===== src/rtl/imem_loader.sv =====
// imem_loader: serial boot loader that streams a length-prefixed, checksummed program into instruction memory.
// Ports: clk/reset (sync, active-high); start begins a session; byte_in/byte_valid/byte_ready form the
// serial byte handshake; imem_we/imem_addr/imem_wdata write one word per cycle; cpu_reset holds the core
// until a load succeeds; busy/done/error report session status.
module imem_loader #(
    parameter int          DEPTH_WORDS = 256,
    parameter logic [31:0] BASE_ADDR   = 32'h0000_0000
) (
    input  logic        clk,
    input  logic        reset,
    input  logic        start,
    input  logic [7:0]  byte_in,
    input  logic        byte_valid,
    output logic        byte_ready,
    output logic        imem_we,
    output logic [31:0] imem_addr,
    output logic [31:0] imem_wdata,
    output logic        cpu_reset,
    output logic        busy,
    output logic        done,
    output logic        error
);
    typedef enum logic [2:0] {IDLE, HDR, DATA, WRITE, CSUM, DONE, ERROR} state_t;
    state_t      state_q, state_d;
    logic [1:0]  cnt_q;
    logic [31:0] word_q, n_q, idx_q;
    logic [7:0]  csum_q;
    logic        xfer, launch, last_byte;
    logic [31:0] shifted;
    assign xfer      = byte_valid && byte_ready;
    assign launch    = start && (state_q == IDLE || state_q == DONE || state_q == ERROR);
    assign last_byte = cnt_q == 2'd3;
    // Little-endian assembly: each new byte enters at the top, so after four bytes the first is the LSB.
    assign shifted   = {byte_in, word_q[31:8]};
    always_ff @(posedge clk) begin
        if (reset) state_q <= IDLE;
        else       state_q <= state_d;
    end
    always_comb begin
        state_d = state_q;
        case (state_q)
            IDLE, DONE, ERROR: state_d = start ? HDR : state_q;
            HDR:   if (xfer && last_byte)
                       state_d = shifted > 32'(DEPTH_WORDS) ? ERROR : shifted == 32'd0 ? CSUM : DATA;
            DATA:  if (xfer && last_byte) state_d = WRITE;
            WRITE: state_d = idx_q + 32'd1 < n_q ? DATA : CSUM;
            CSUM:  if (xfer) state_d = byte_in == csum_q ? DONE : ERROR;
            default: state_d = IDLE;
        endcase
    end
    always_comb begin
        byte_ready = state_q == HDR || state_q == DATA || state_q == CSUM;
        imem_we    = state_q == WRITE;
        busy       = byte_ready || imem_we;
        done       = state_q == DONE;
        error      = state_q == ERROR;
        cpu_reset  = state_q != DONE;
        imem_addr  = BASE_ADDR + (idx_q << 2);
        imem_wdata = word_q;
    end
    // The header count and data words share the assembly register; a session launch wipes all of it.
    always_ff @(posedge clk) begin
        if (reset || launch) begin
            cnt_q  <= '0;
            word_q <= '0;
            n_q    <= '0;
            idx_q  <= '0;
            csum_q <= '0;
        end else begin
            if (xfer && state_q != CSUM) begin
                word_q <= shifted;
                cnt_q  <= cnt_q + 2'd1;
            end
            if (xfer && state_q == DATA) csum_q <= csum_q ^ byte_in;
            if (xfer && state_q == HDR && last_byte) n_q <= shifted;
            if (state_q == WRITE) idx_q <= idx_q + 32'd1;
        end
    end
endmodule


===== config.mk =====
export PLATFORM = ihp-sg13g2
export DESIGN_NAME = imem_loader
export DESIGN_NICKNAME = d
export VERILOG_FILES = /design/src/rtl/imem_loader.sv
export SDC_FILE = /design/constraint.sdc
export NUM_CORES = 1
export LEC_CHECK = 0
export BUFFER_PORTS_ARGS = -buffer_cell sg13g2_buf_4
export CAP_MARGIN = 30
export CELL_PAD_IN_SITES_DETAIL_PLACEMENT = 0
export CELL_PAD_IN_SITES_GLOBAL_PLACEMENT = 1
export CORE_MARGIN = 25
export CORE_UTILIZATION = 35
export DETAILED_ROUTE_END_ITERATION = 6
export PLACE_DENSITY = 0.68
export SLEW_MARGIN = 20
export SYNTH_ARGS = -nofsm -noshare
export SYNTH_HDL_FRONTEND = slang
export SYNTH_SLANG_ARGS = --single-unit

===== constraint.sdc =====
create_clock -name clk -period 2.17 [get_ports clk]
set_clock_uncertainty 0.05 [all_clocks]
set_input_delay 0 -clock clk [delete_from_list [all_inputs] [get_ports clk]]
set_output_delay 0 -clock clk [all_outputs]
set_load 0.005 [all_outputs]

==> flow_summary.ini, run 1 <==
[outcome]
status = finished, violations left
violations = fanout limit

[power]
power_density_nw_per_um2 = 335.0
power.leakage_nw = 1402
seqPwrFrac = 0.538
ir_drop_uv = 3821
p_int_mw = 4.202
netSwitchingFraction = 0.2115
clkPwrFrac = 0.323
combPwrFrac = 0.139
switchingPower_mw = 1.128

[layout]
finish.instance_area_um2 = 15910
fillers = 2370
mostFrequentLayoutCells = nand2_1, tiehi, a21oi_1
diodes = 0
area_delta_synth_final_pct = 20.45
layout-drive-gt1-share = 0.1044
final_common_cell = nand2_1
nets = 1180

[yosys]
syn-instance-count = 962
ys_warn_count = 1
synth_area_um2 = 13210
avgSynthCellArea_um2 = 13.73
seq_area_frac_synth = 0.4042
synth_cell_types = 36
ys_ff_latch = 109

[clock_tree]
cts_buffers = 17
cts.clk_slew.worst_paths_ns = 0.03
clock_latency_ns = 0.30
cts.sinks = 109
htreeDepth = 4
cts_tree = done
root_buffer = buf_8
clk_path_buf_depth = 2

[global_routing]
grt.total_usage = 0.06670
grt_overflow = 0
grt_use_metal3 = 0.1203
grt-busiest-layer = Metal2
grt_max_degree = 17
gr-usage-metal4 = 0
grt_pass1_wl_um = 45970
grt_pass1_vias = 6963
antenna_found_initial = 0
use_metal2 = 0.1490

[critical_path]
required_ns = 2.29
setup.worst_path.end_class = flop
crit_start = idx_q[19]$_SDFFE_PP0P_
startpoint_type = flop
path_class = flop to flop
cp_max_fo = 8
rr_startpoint = idx_q[19]$_SDFFE_PP0P_
cp_data_arrival_time_ns = 2.13

[floorplan]
initial_core_util = 0.3543
rows = 51
core_region_area_um2 = 37290
die_area_um2 = 59680
ios = 82
die_y_um = 244.3
die_x_um = 244.3
nWellTaps = 0

[detailed_routing]
wl_metal2_um = 14410
drt_wl_total_um = 29590
drtAntennaViolNets = 0
avgRoutedWirePerCell_um = 25.31
drc = 0
vias = 6743
drt_first_pass_iters = 4
dr_wl_metal3_um = 14730
drt_iter0_drc = 305
route.metal4.wl_um = 437
vias_per_cell = 5.768

[flow_run]
cap_viol_max_count = 0

[timing]
drv_fanout = 1
setup_tns_ns = 0
fmax_mhz = 495.5
max_slew_margin = 0.7928
period_share = 0.9301
setup_viol = 0
worst_pin_slew_ns = 0.5194
fin_crit_ns = 2.018
final-hold-violation-count = 0
drv_slew = 0
fin_ws_ns = 0.1518

[worst_hold_path]
worstHoldPathType = input pin to flop
hold_start = start

[placed_design]
place_hpwl_um = 23480
place_area_um2 = 14840
numPortBuffers = 79
place_congestion = 0.4857
dpl_worst_slack_ns = 0.1325
==> logic make-up after synthesis <==
kind of cell	Yosys count	synth area share
and+or+nand+nor	442	0.2874
AOI/OAI and AO/OA	186	0.1395
buffers and inverters	159	0.09544
DFF	109	0.4042
xor gates and xnor gates	57	0.06262
muxes	7	0.009750
other	2	0.001099
==> sequential cells by signal (all words and copies together), names as in the netlist <==
| signal | flops |
|---|---|
| csum_q | 8 |
| idx_q | 32 |
| state_q | 3 |
| n_q | 32 |
| cnt_q | 2 |
| imem_wdata | 32 |
==> area by class of cell <==
cell class                      count  area [um^2]  share of cell area
Inverter                           42        228.6             0.01437
Clock buffer                       17        749.3             0.04709
Sequential cell                   109         5343              0.3358
Clock inverter                      3        16.33            0.001026
Tie cell                          111        805.6             0.05062
Multi-Input combinational cell    692         6624              0.4163
Timing Repair Buffer              195         2146              0.1349
==> per-stage QoR <==
| stage | hold WS, ns | power, mW | utilization | instances |
|---|---|---|---|---|
| final | 0.03351 | 5.331 | 0.4268 | 1169 |
| after global routing | 0.03993 | 5.539 | 0.4268 | 1169 |
| after CTS | 0.01240 | 5.382 | 0.4224 | 1158 |
| after detailed placement | 0.1156 | 3.632 | 0.3979 | 1129 |
| after global placement | 0.1140 | 3.637 | 0.3979 | 1129 |
| after floorplan | 0.005755 | 3.318 | - | 1071 |
==> per-layer routing <==
metal,part of all wire,vias to the layer above
Metal5,0.00044,-
Metal4,0.015,6
Metal3,0.50,90
Metal2,0.49,3051
Metal1,-,3596
==> worst max-delay path: stages, from the launching register on <==
cell and delay [ns]:
dfrbpq_1 0.19, and4_1 0.25, nand4_1 0.18, buf_4 0.13, nor4_2 0.17, buf_1 0.20, nand4_1 0.16, xnor2_1 0.13
nor4_2 0.17, o21ai_1 0.12, a221oi_1 0.13
==> power by group through the flow <==
stage	Sequential [mW]	Clock, mW	Combinational [mW]
after CTS	2.87	1.76	0.753
after global routing	2.87	1.83	0.834
final	2.87	1.72	0.743
after floorplan	2.86	0	0.455
after global placement	2.89	0	0.742
after detailed placement	2.89	0	0.738
==> synthesized netlist by cell type (all sizes together) <==
cell / n / share of area
nand2: 174 / 0.096
or4: 4 / 0.0044
nand3b: 3 / 0.0029
mux2: 7 / 0.0098
dfrbpq: 109 / 0.40
nor3: 22 / 0.016
inv: 42 / 0.017
nand4: 30 / 0.025
tiehi: 1 / 0.00055
tielo: 1 / 0.00055
xnor2: 34 / 0.037
or3: 6 / 0.0059
a221oi: 17 / 0.019
a21oi: 108 / 0.074
nor4: 24 / 0.022
and3: 2 / 0.0019
and4: 9 / 0.0099
nor2: 81 / 0.044
and2: 14 / 0.0096
or2: 8 / 0.0055
o21ai: 39 / 0.027
buf: 117 / 0.078
nand3: 27 / 0.019
xor2: 23 / 0.025
nand2b: 16 / 0.011
nor2b: 22 / 0.015
a22oi: 9 / 0.0074
a21o: 13 / 0.012
==> timing repair <==
action	CTS	global route
hold endpoints to repair	27	0
resized for setup	0	13
hold buffers	9	0
setup buffers	0	11
endpoints found under the setup margin	0	2
==> final timing paths <==
kind,to,slack [ns],cells past startpoint
worst max-delay path,state_q[2]$_SDFFE_PP0P_,0.15,10
worst min-delay path,state_q[0]$_SDFFE_PP0P_,0.03,6
worst max register to register,state_q[2]$_SDFFE_PP0P_,0.15,10
worst min register to register,n_q[13]$_SDFFE_PP0P_,0.25,2
Power figures use the tool's default switching activity.
==> inputs of run 2 (changes only) <==
--- a/config.mk
+++ b/config.mk
@@ -7,10 +7,11 @@
 export LEC_CHECK = 0
 export BUFFER_PORTS_ARGS = -buffer_cell sg13g2_buf_4
 export CAP_MARGIN = 30
-export CELL_PAD_IN_SITES_DETAIL_PLACEMENT = 0
+export CELL_PAD_IN_SITES_DETAIL_PLACEMENT = 1
 export CELL_PAD_IN_SITES_GLOBAL_PLACEMENT = 1
-export CORE_MARGIN = 25
+export CORE_MARGIN = 20
 export CORE_UTILIZATION = 35
+export CTS_CLUSTER_SIZE = 6
 export DETAILED_ROUTE_END_ITERATION = 6
 export PLACE_DENSITY = 0.68
 export SLEW_MARGIN = 20
==> flow_summary.ini, run 2 (synthesized netlist as in run 1, its figures left out) <==
[global_routing]
antenna_found_initial = 0
grt_pass1_vias = 7316
grt_overflow = 0
grt_pass1_wl_um = 48300
grt_max_degree = 17
grt.total_usage = 0.07586

[clock_tree]
cts.sinks = 109
htreeDepth = 4
clock_latency_ns = 0.31
cts.clk_slew.worst_paths_ns = 0.03
cts_buffers = 17
root_buffer = buf_8
cts_tree = done
clk_path_buf_depth = 2

[detailed_routing]
drt_first_pass_iters = 4
avgRoutedWirePerCell_um = 26.22
vias = 6789
drt_iter0_drc = 249
drt_wl_total_um = 30730
drc = 0
vias_per_cell = 5.793
drtAntennaViolNets = 0

[timing]
max_slew_margin = 0.7870
period_share = 0.9375
fmax_mhz = 491.5
grt_setup_unrepaired = false
drv_fanout = 1
drv_slew = 0
fin_crit_ns = 2.034
worst_pin_slew_ns = 0.5340
setup_viol = 0
final-hold-violation-count = 0
setup_tns_ns = 0

[critical_path]
r2r-end = state_q[2]$_SDFFE_PP0P_
setup.worst_path.end_class = flop
path_buf_inv = 2
rrSetupSlack_ns = 0.14
cp_slowest_stage_delay_ns = 0.22
cp_max_fo = 4
startpoint_type = flop
crit_path_top_delay_cell = mux2_1
cpLargestDelayFamily = simple AND/OR/NAND/NOR gates
path_cells = and4_1 > nand4_1 > buf_2 > buf_1 > nor3_1 > mux2_1 > nor4_1 > nand4_1 > o21ai_1 > o21ai_1 > a221oi_1
rr_startpoint = idx_q[3]$_SDFFE_PP0P_
required_ns = 2.29
path_class = flop to flop
ff2ff_path_depth = 11
crit_cells = 11
cp_data_arrival_time_ns = 2.15

[layout]
finish.instance_area_um2 = 15890
final_common_cell = nand2_1
layout-drive-gt1-share = 0.09983
nets = 1183
diodes = 0
mostFrequentLayoutCells = nand2_1, dfrbpq_1, tiehi
area_delta_synth_final_pct = 20.23

[floorplan]
core_region_area_um2 = 36650
rows = 50
die_y_um = 234.3
nWellTaps = 0
die_area_um2 = 54890
die_x_um = 234.3
initial_core_util = 0.3605
ios = 82

[power]
power_density_nw_per_um2 = 335.1
power.leakage_nw = 1264
ir_drop_uv = 9011
design_power_total_mw = 5.323

[placed_design]
place_hpwl_um = 24600
place_congestion = 0.5287
place_area_um2 = 14840
numPortBuffers = 79

[worst_hold_path]
min_to = state_q[2]$_SDFFE_PP0P_
worstHoldPathType = input pin to flop
hold_start = reset
hold_path_depth = 3

[flow_run]
cap_viol_max_count = 0

[outcome]
violations = fanout limit
status = finished, violations left
[run 2: cell count changes in the layout (fill, tap and decap cells not counted), sizes merged]
cell,before,now
buf,203,204
dlygate4sd3,9,11
[run 2: metal layers]
metal	GRT usage	vias up	wire (um)
Metal5	0	-	0
Metal4	0	0	417
Metal3	0.1372	91	15400
Metal2	0.1691	3090	14910
Metal1	-	3608	-
[run 2: layout make-up]
class	count	area [um^2]
clock inverter	3	16.33
fill	2652	20770
tie	111	805.6
sequential	109	5340
timing repair buffer	198	2134
clock buffer	17	749.3
inverter	42	228.6
multi-input combinational	692	6612
[run 2: through the flow]
step / cells / worst slack [ns] / hold slack [ns] / util
6_report: 1172 / 0.1356 / 0.1653 / 0.4334
3_3_place_gp: 1131 / 0.1486 / 0.1110 / 0.4048
3_5_place_dp: 1131 / 0.07986 / 0.1147 / 0.4048
2_1_floorplan: 1071 / 0.1553 / 0.005755 / -
5_1_grt: 1172 / 0.002380 / 0.1581 / 0.4334
4_1_cts: 1162 / 0.06722 / 0.1559 / 0.4306
[run 2: power by group]
group	total [mW]	internal, mW	switching [mW]
Sequential	2.87	2.81	0.0572
Clock	1.72	1.11	0.609
Combinational	0.737	0.272	0.465
Total	5.32	4.19	1.13
[run 2: worst max path at each step]
stage / startpoint / endpoint / slack [ns]
after floorplan: idx_q[19]$_SDFFE_PP0P_ / state_q[2]$_SDFFE_PP0P_ / 0.16
after global placement: idx_q[4]$_SDFFE_PP0P_ / state_q[2]$_SDFFE_PP0P_ / 0.15
after detailed placement: idx_q[3]$_SDFFE_PP0P_ / state_q[2]$_SDFFE_PP0P_ / 0.08
after CTS: idx_q[9]$_SDFFE_PP0P_ / state_q[2]$_SDFFE_PP0P_ / 0.07
after global routing: idx_q[9]$_SDFFE_PP0P_ / state_q[2]$_SDFFE_PP0P_ / 0.002
final: idx_q[3]$_SDFFE_PP0P_ / state_q[2]$_SDFFE_PP0P_ / 0.14
[run 2: what timing repair did]
item	CTS	global route
hold endpoints to repair	28	0
hold buffers	11	0
endpoints found under the setup margin	0	2
gates resized for setup	0	7
setup buffers	0	10
[run 2: worst min-delay path: stages]
cell	delay, ns
dlygate4sd3_1	0.35
buf_4	0.10
a221oi_1	0.04
==> inputs of run 3 (changes only) <==
--- a/config.mk
+++ b/config.mk
@@ -10,10 +10,10 @@
 export CELL_PAD_IN_SITES_DETAIL_PLACEMENT = 1
 export CELL_PAD_IN_SITES_GLOBAL_PLACEMENT = 1
 export CORE_MARGIN = 20
-export CORE_UTILIZATION = 35
+export CORE_UTILIZATION = 42
 export CTS_CLUSTER_SIZE = 6
 export DETAILED_ROUTE_END_ITERATION = 6
-export PLACE_DENSITY = 0.68
+export PLACE_DENSITY = 0.79
 export SLEW_MARGIN = 20
 export SYNTH_ARGS = -nofsm -noshare
 export SYNTH_HDL_FRONTEND = slang
==> constraint.sdc (replaced) <==
create_clock -name clk -period 2.17 [get_ports clk]
set_clock_uncertainty 0.05 [all_clocks]
set_input_delay 0.1085 -clock clk [delete_from_list [all_inputs] [get_ports clk]]
set_output_delay 0.1085 -clock clk [all_outputs]
set_load 0.005 [all_outputs]
==> flow_summary.ini, run 3 (synthesized netlist as in run 1, its figures left out) <==
[floorplan]
nWellTaps = 0
die_y_um = 217.4
die_x_um = 217.4
die_area_um2 = 47250
ios = 82
initial_core_util = 0.4290
core_region_area_um2 = 30800
rows = 46

[flow_run]
cap_viol_max_count = 0

[global_routing]
grt_pass1_vias = 7366
antenna_found_initial = 0
grt_pass1_wl_um = 48410
grt.total_usage = 0.08684
grt_max_degree = 17
grt_overflow = 0

[timing]
grt_setup_unrepaired = false
setup_tns_ns = 0
setup_viol = 0
max_slew_margin = 0.7831
worst_pin_slew_ns = 0.5438
drv_slew = 0
final-hold-violation-count = 0
drv_fanout = 1
period_share = 0.9507
fin_crit_ns = 2.063
fmax_mhz = 484.7

[critical_path]
required_ns = 2.29
cp_max_fo = 8
startpoint_type = flop
path_class = flop to flop
setup.worst_path.end_class = flop
cp_data_arrival_time_ns = 2.18

[placed_design]
numPortBuffers = 79
place_hpwl_um = 24110
place_congestion = 0.5443
place_area_um2 = 14830

[clock_tree]
clk_path_buf_depth = 2
htreeDepth = 4
root_buffer = buf_8
cts_tree = done
cts.sinks = 109
cts.clk_slew.worst_paths_ns = 0.03
clock_latency_ns = 0.31
cts_setup_buffers = 0
cts_buffers = 17

[detailed_routing]
vias_per_cell = 5.894
drc = 0
drt_first_pass_iters = 4
vias = 6813
drt_wl_total_um = 30270
drtAntennaViolNets = 0
avgRoutedWirePerCell_um = 26.19
drt_iter0_drc = 384

[power]
seqPwrFrac = 0.538
p_int_mw = 4.199
netSwitchingFraction = 0.2127
switchingPower_mw = 1.135
clkPwrFrac = 0.323
power.leakage_nw = 905.4
combPwrFrac = 0.139
ir_drop_uv = 10470
power_density_nw_per_um2 = 338.4

[layout]
area_delta_synth_final_pct = 19.34
nets = 1167
seq_area_um2 = 5340
diodes = 0
final_common_cell = nand2_1
mostFrequentLayoutCells = nand2_1, dfrbpq_1, tiehi
multi_input_area_um2 = 6623
finish.instance_area_um2 = 15770
layout-drive-gt1-share = 0.09775
fillers = 2195

[outcome]
status = finished, violations left
violations = fanout limit

[worst_hold_path]
worstHoldPathType = input pin to flop
==> run 3: area by class of cell <==
class	count	share of cell area
multi-input cells	692	0.4200
repair buffers	182	0.1272
tie cells	111	0.05109
clock buffers	17	0.04753
flip-flops and latches	109	0.3387
clock inverters	3	0.001036
inverters	42	0.01450
==> run 3: power groups by stage <==
| stage | Sequential, mW | Combinational [mW] | Clock [mW] |
|---|---|---|---|
| CTS | 2.87 | 0.745 | 1.76 |
| detailed placement | 2.90 | 0.730 | 0 |
| global placement | 2.89 | 0.717 | 0 |
| finish | 2.87 | 0.742 | 1.73 |
| global route | 2.87 | 0.837 | 1.82 |
| floorplan | 2.86 | 0.455 | 0 |
==> run 3: final timing paths <==
path,startpoint,to,slack [ns],cells past startpoint
worst max-delay path,idx_q[6]$_SDFFE_PP0P_,state_q[2]$_SDFFE_PP0P_,0.11,10
worst min-delay path,byte_valid,n_q[22]$_SDFFE_PP0P_,0.14,5
worst min register to register,n_q[13]$_SDFFE_PP0P_,n_q[13]$_SDFFE_PP0P_,0.25,2
worst max register to register,idx_q[6]$_SDFFE_PP0P_,state_q[2]$_SDFFE_PP0P_,0.11,10
==> run 3: worst max-delay path, cell delays in order (launching register included) <==
cell	delay, ns
dfrbpq_1	0.21
buf_1	0.19
and3_1	0.20
nand2_1	0.15
nor4_1	0.24
mux2_1	0.21
o21ai_1	0.12
nand4_1	0.17
o21ai_1	0.14
o21ai_1	0.12
a221oi_1	0.13
==> run 3: through the flow <==
step                      std cells    util  setup WS (ns)  hold WS, ns  power, mW
after floorplan                1071       -         0.1553       0.1143      3.318
after global placement         1127  0.4814         0.1188       0.2181      3.611
after detailed placement       1127  0.4814         0.1116       0.2204      3.625
after CTS                      1156  0.5111        0.09446       0.1168      5.369
after global routing           1156  0.5120       0.007035       0.1413      5.535
final                          1156  0.5120         0.1069       0.1434      5.335
==> run 3: repair_timing <==
item	in CTS	in global routing
gates resized for setup	0	4
hold endpoints to repair	21	0
hold buffers	9	0
setup endpoints to repair	0	2
==> run 3: routing by layer <==
| metal | wire length (um) | up-vias | GRT usage |
|---|---|---|---|
| Metal1 | - | 3572 | - |
| Metal2 | 15070 | 3131 | 0.2043 |
| Metal3 | 14620 | 108 | 0.1488 |
| Metal4 | 554 | 2 | 0.00009277 |
| Metal5 | 25 | - | 0 |
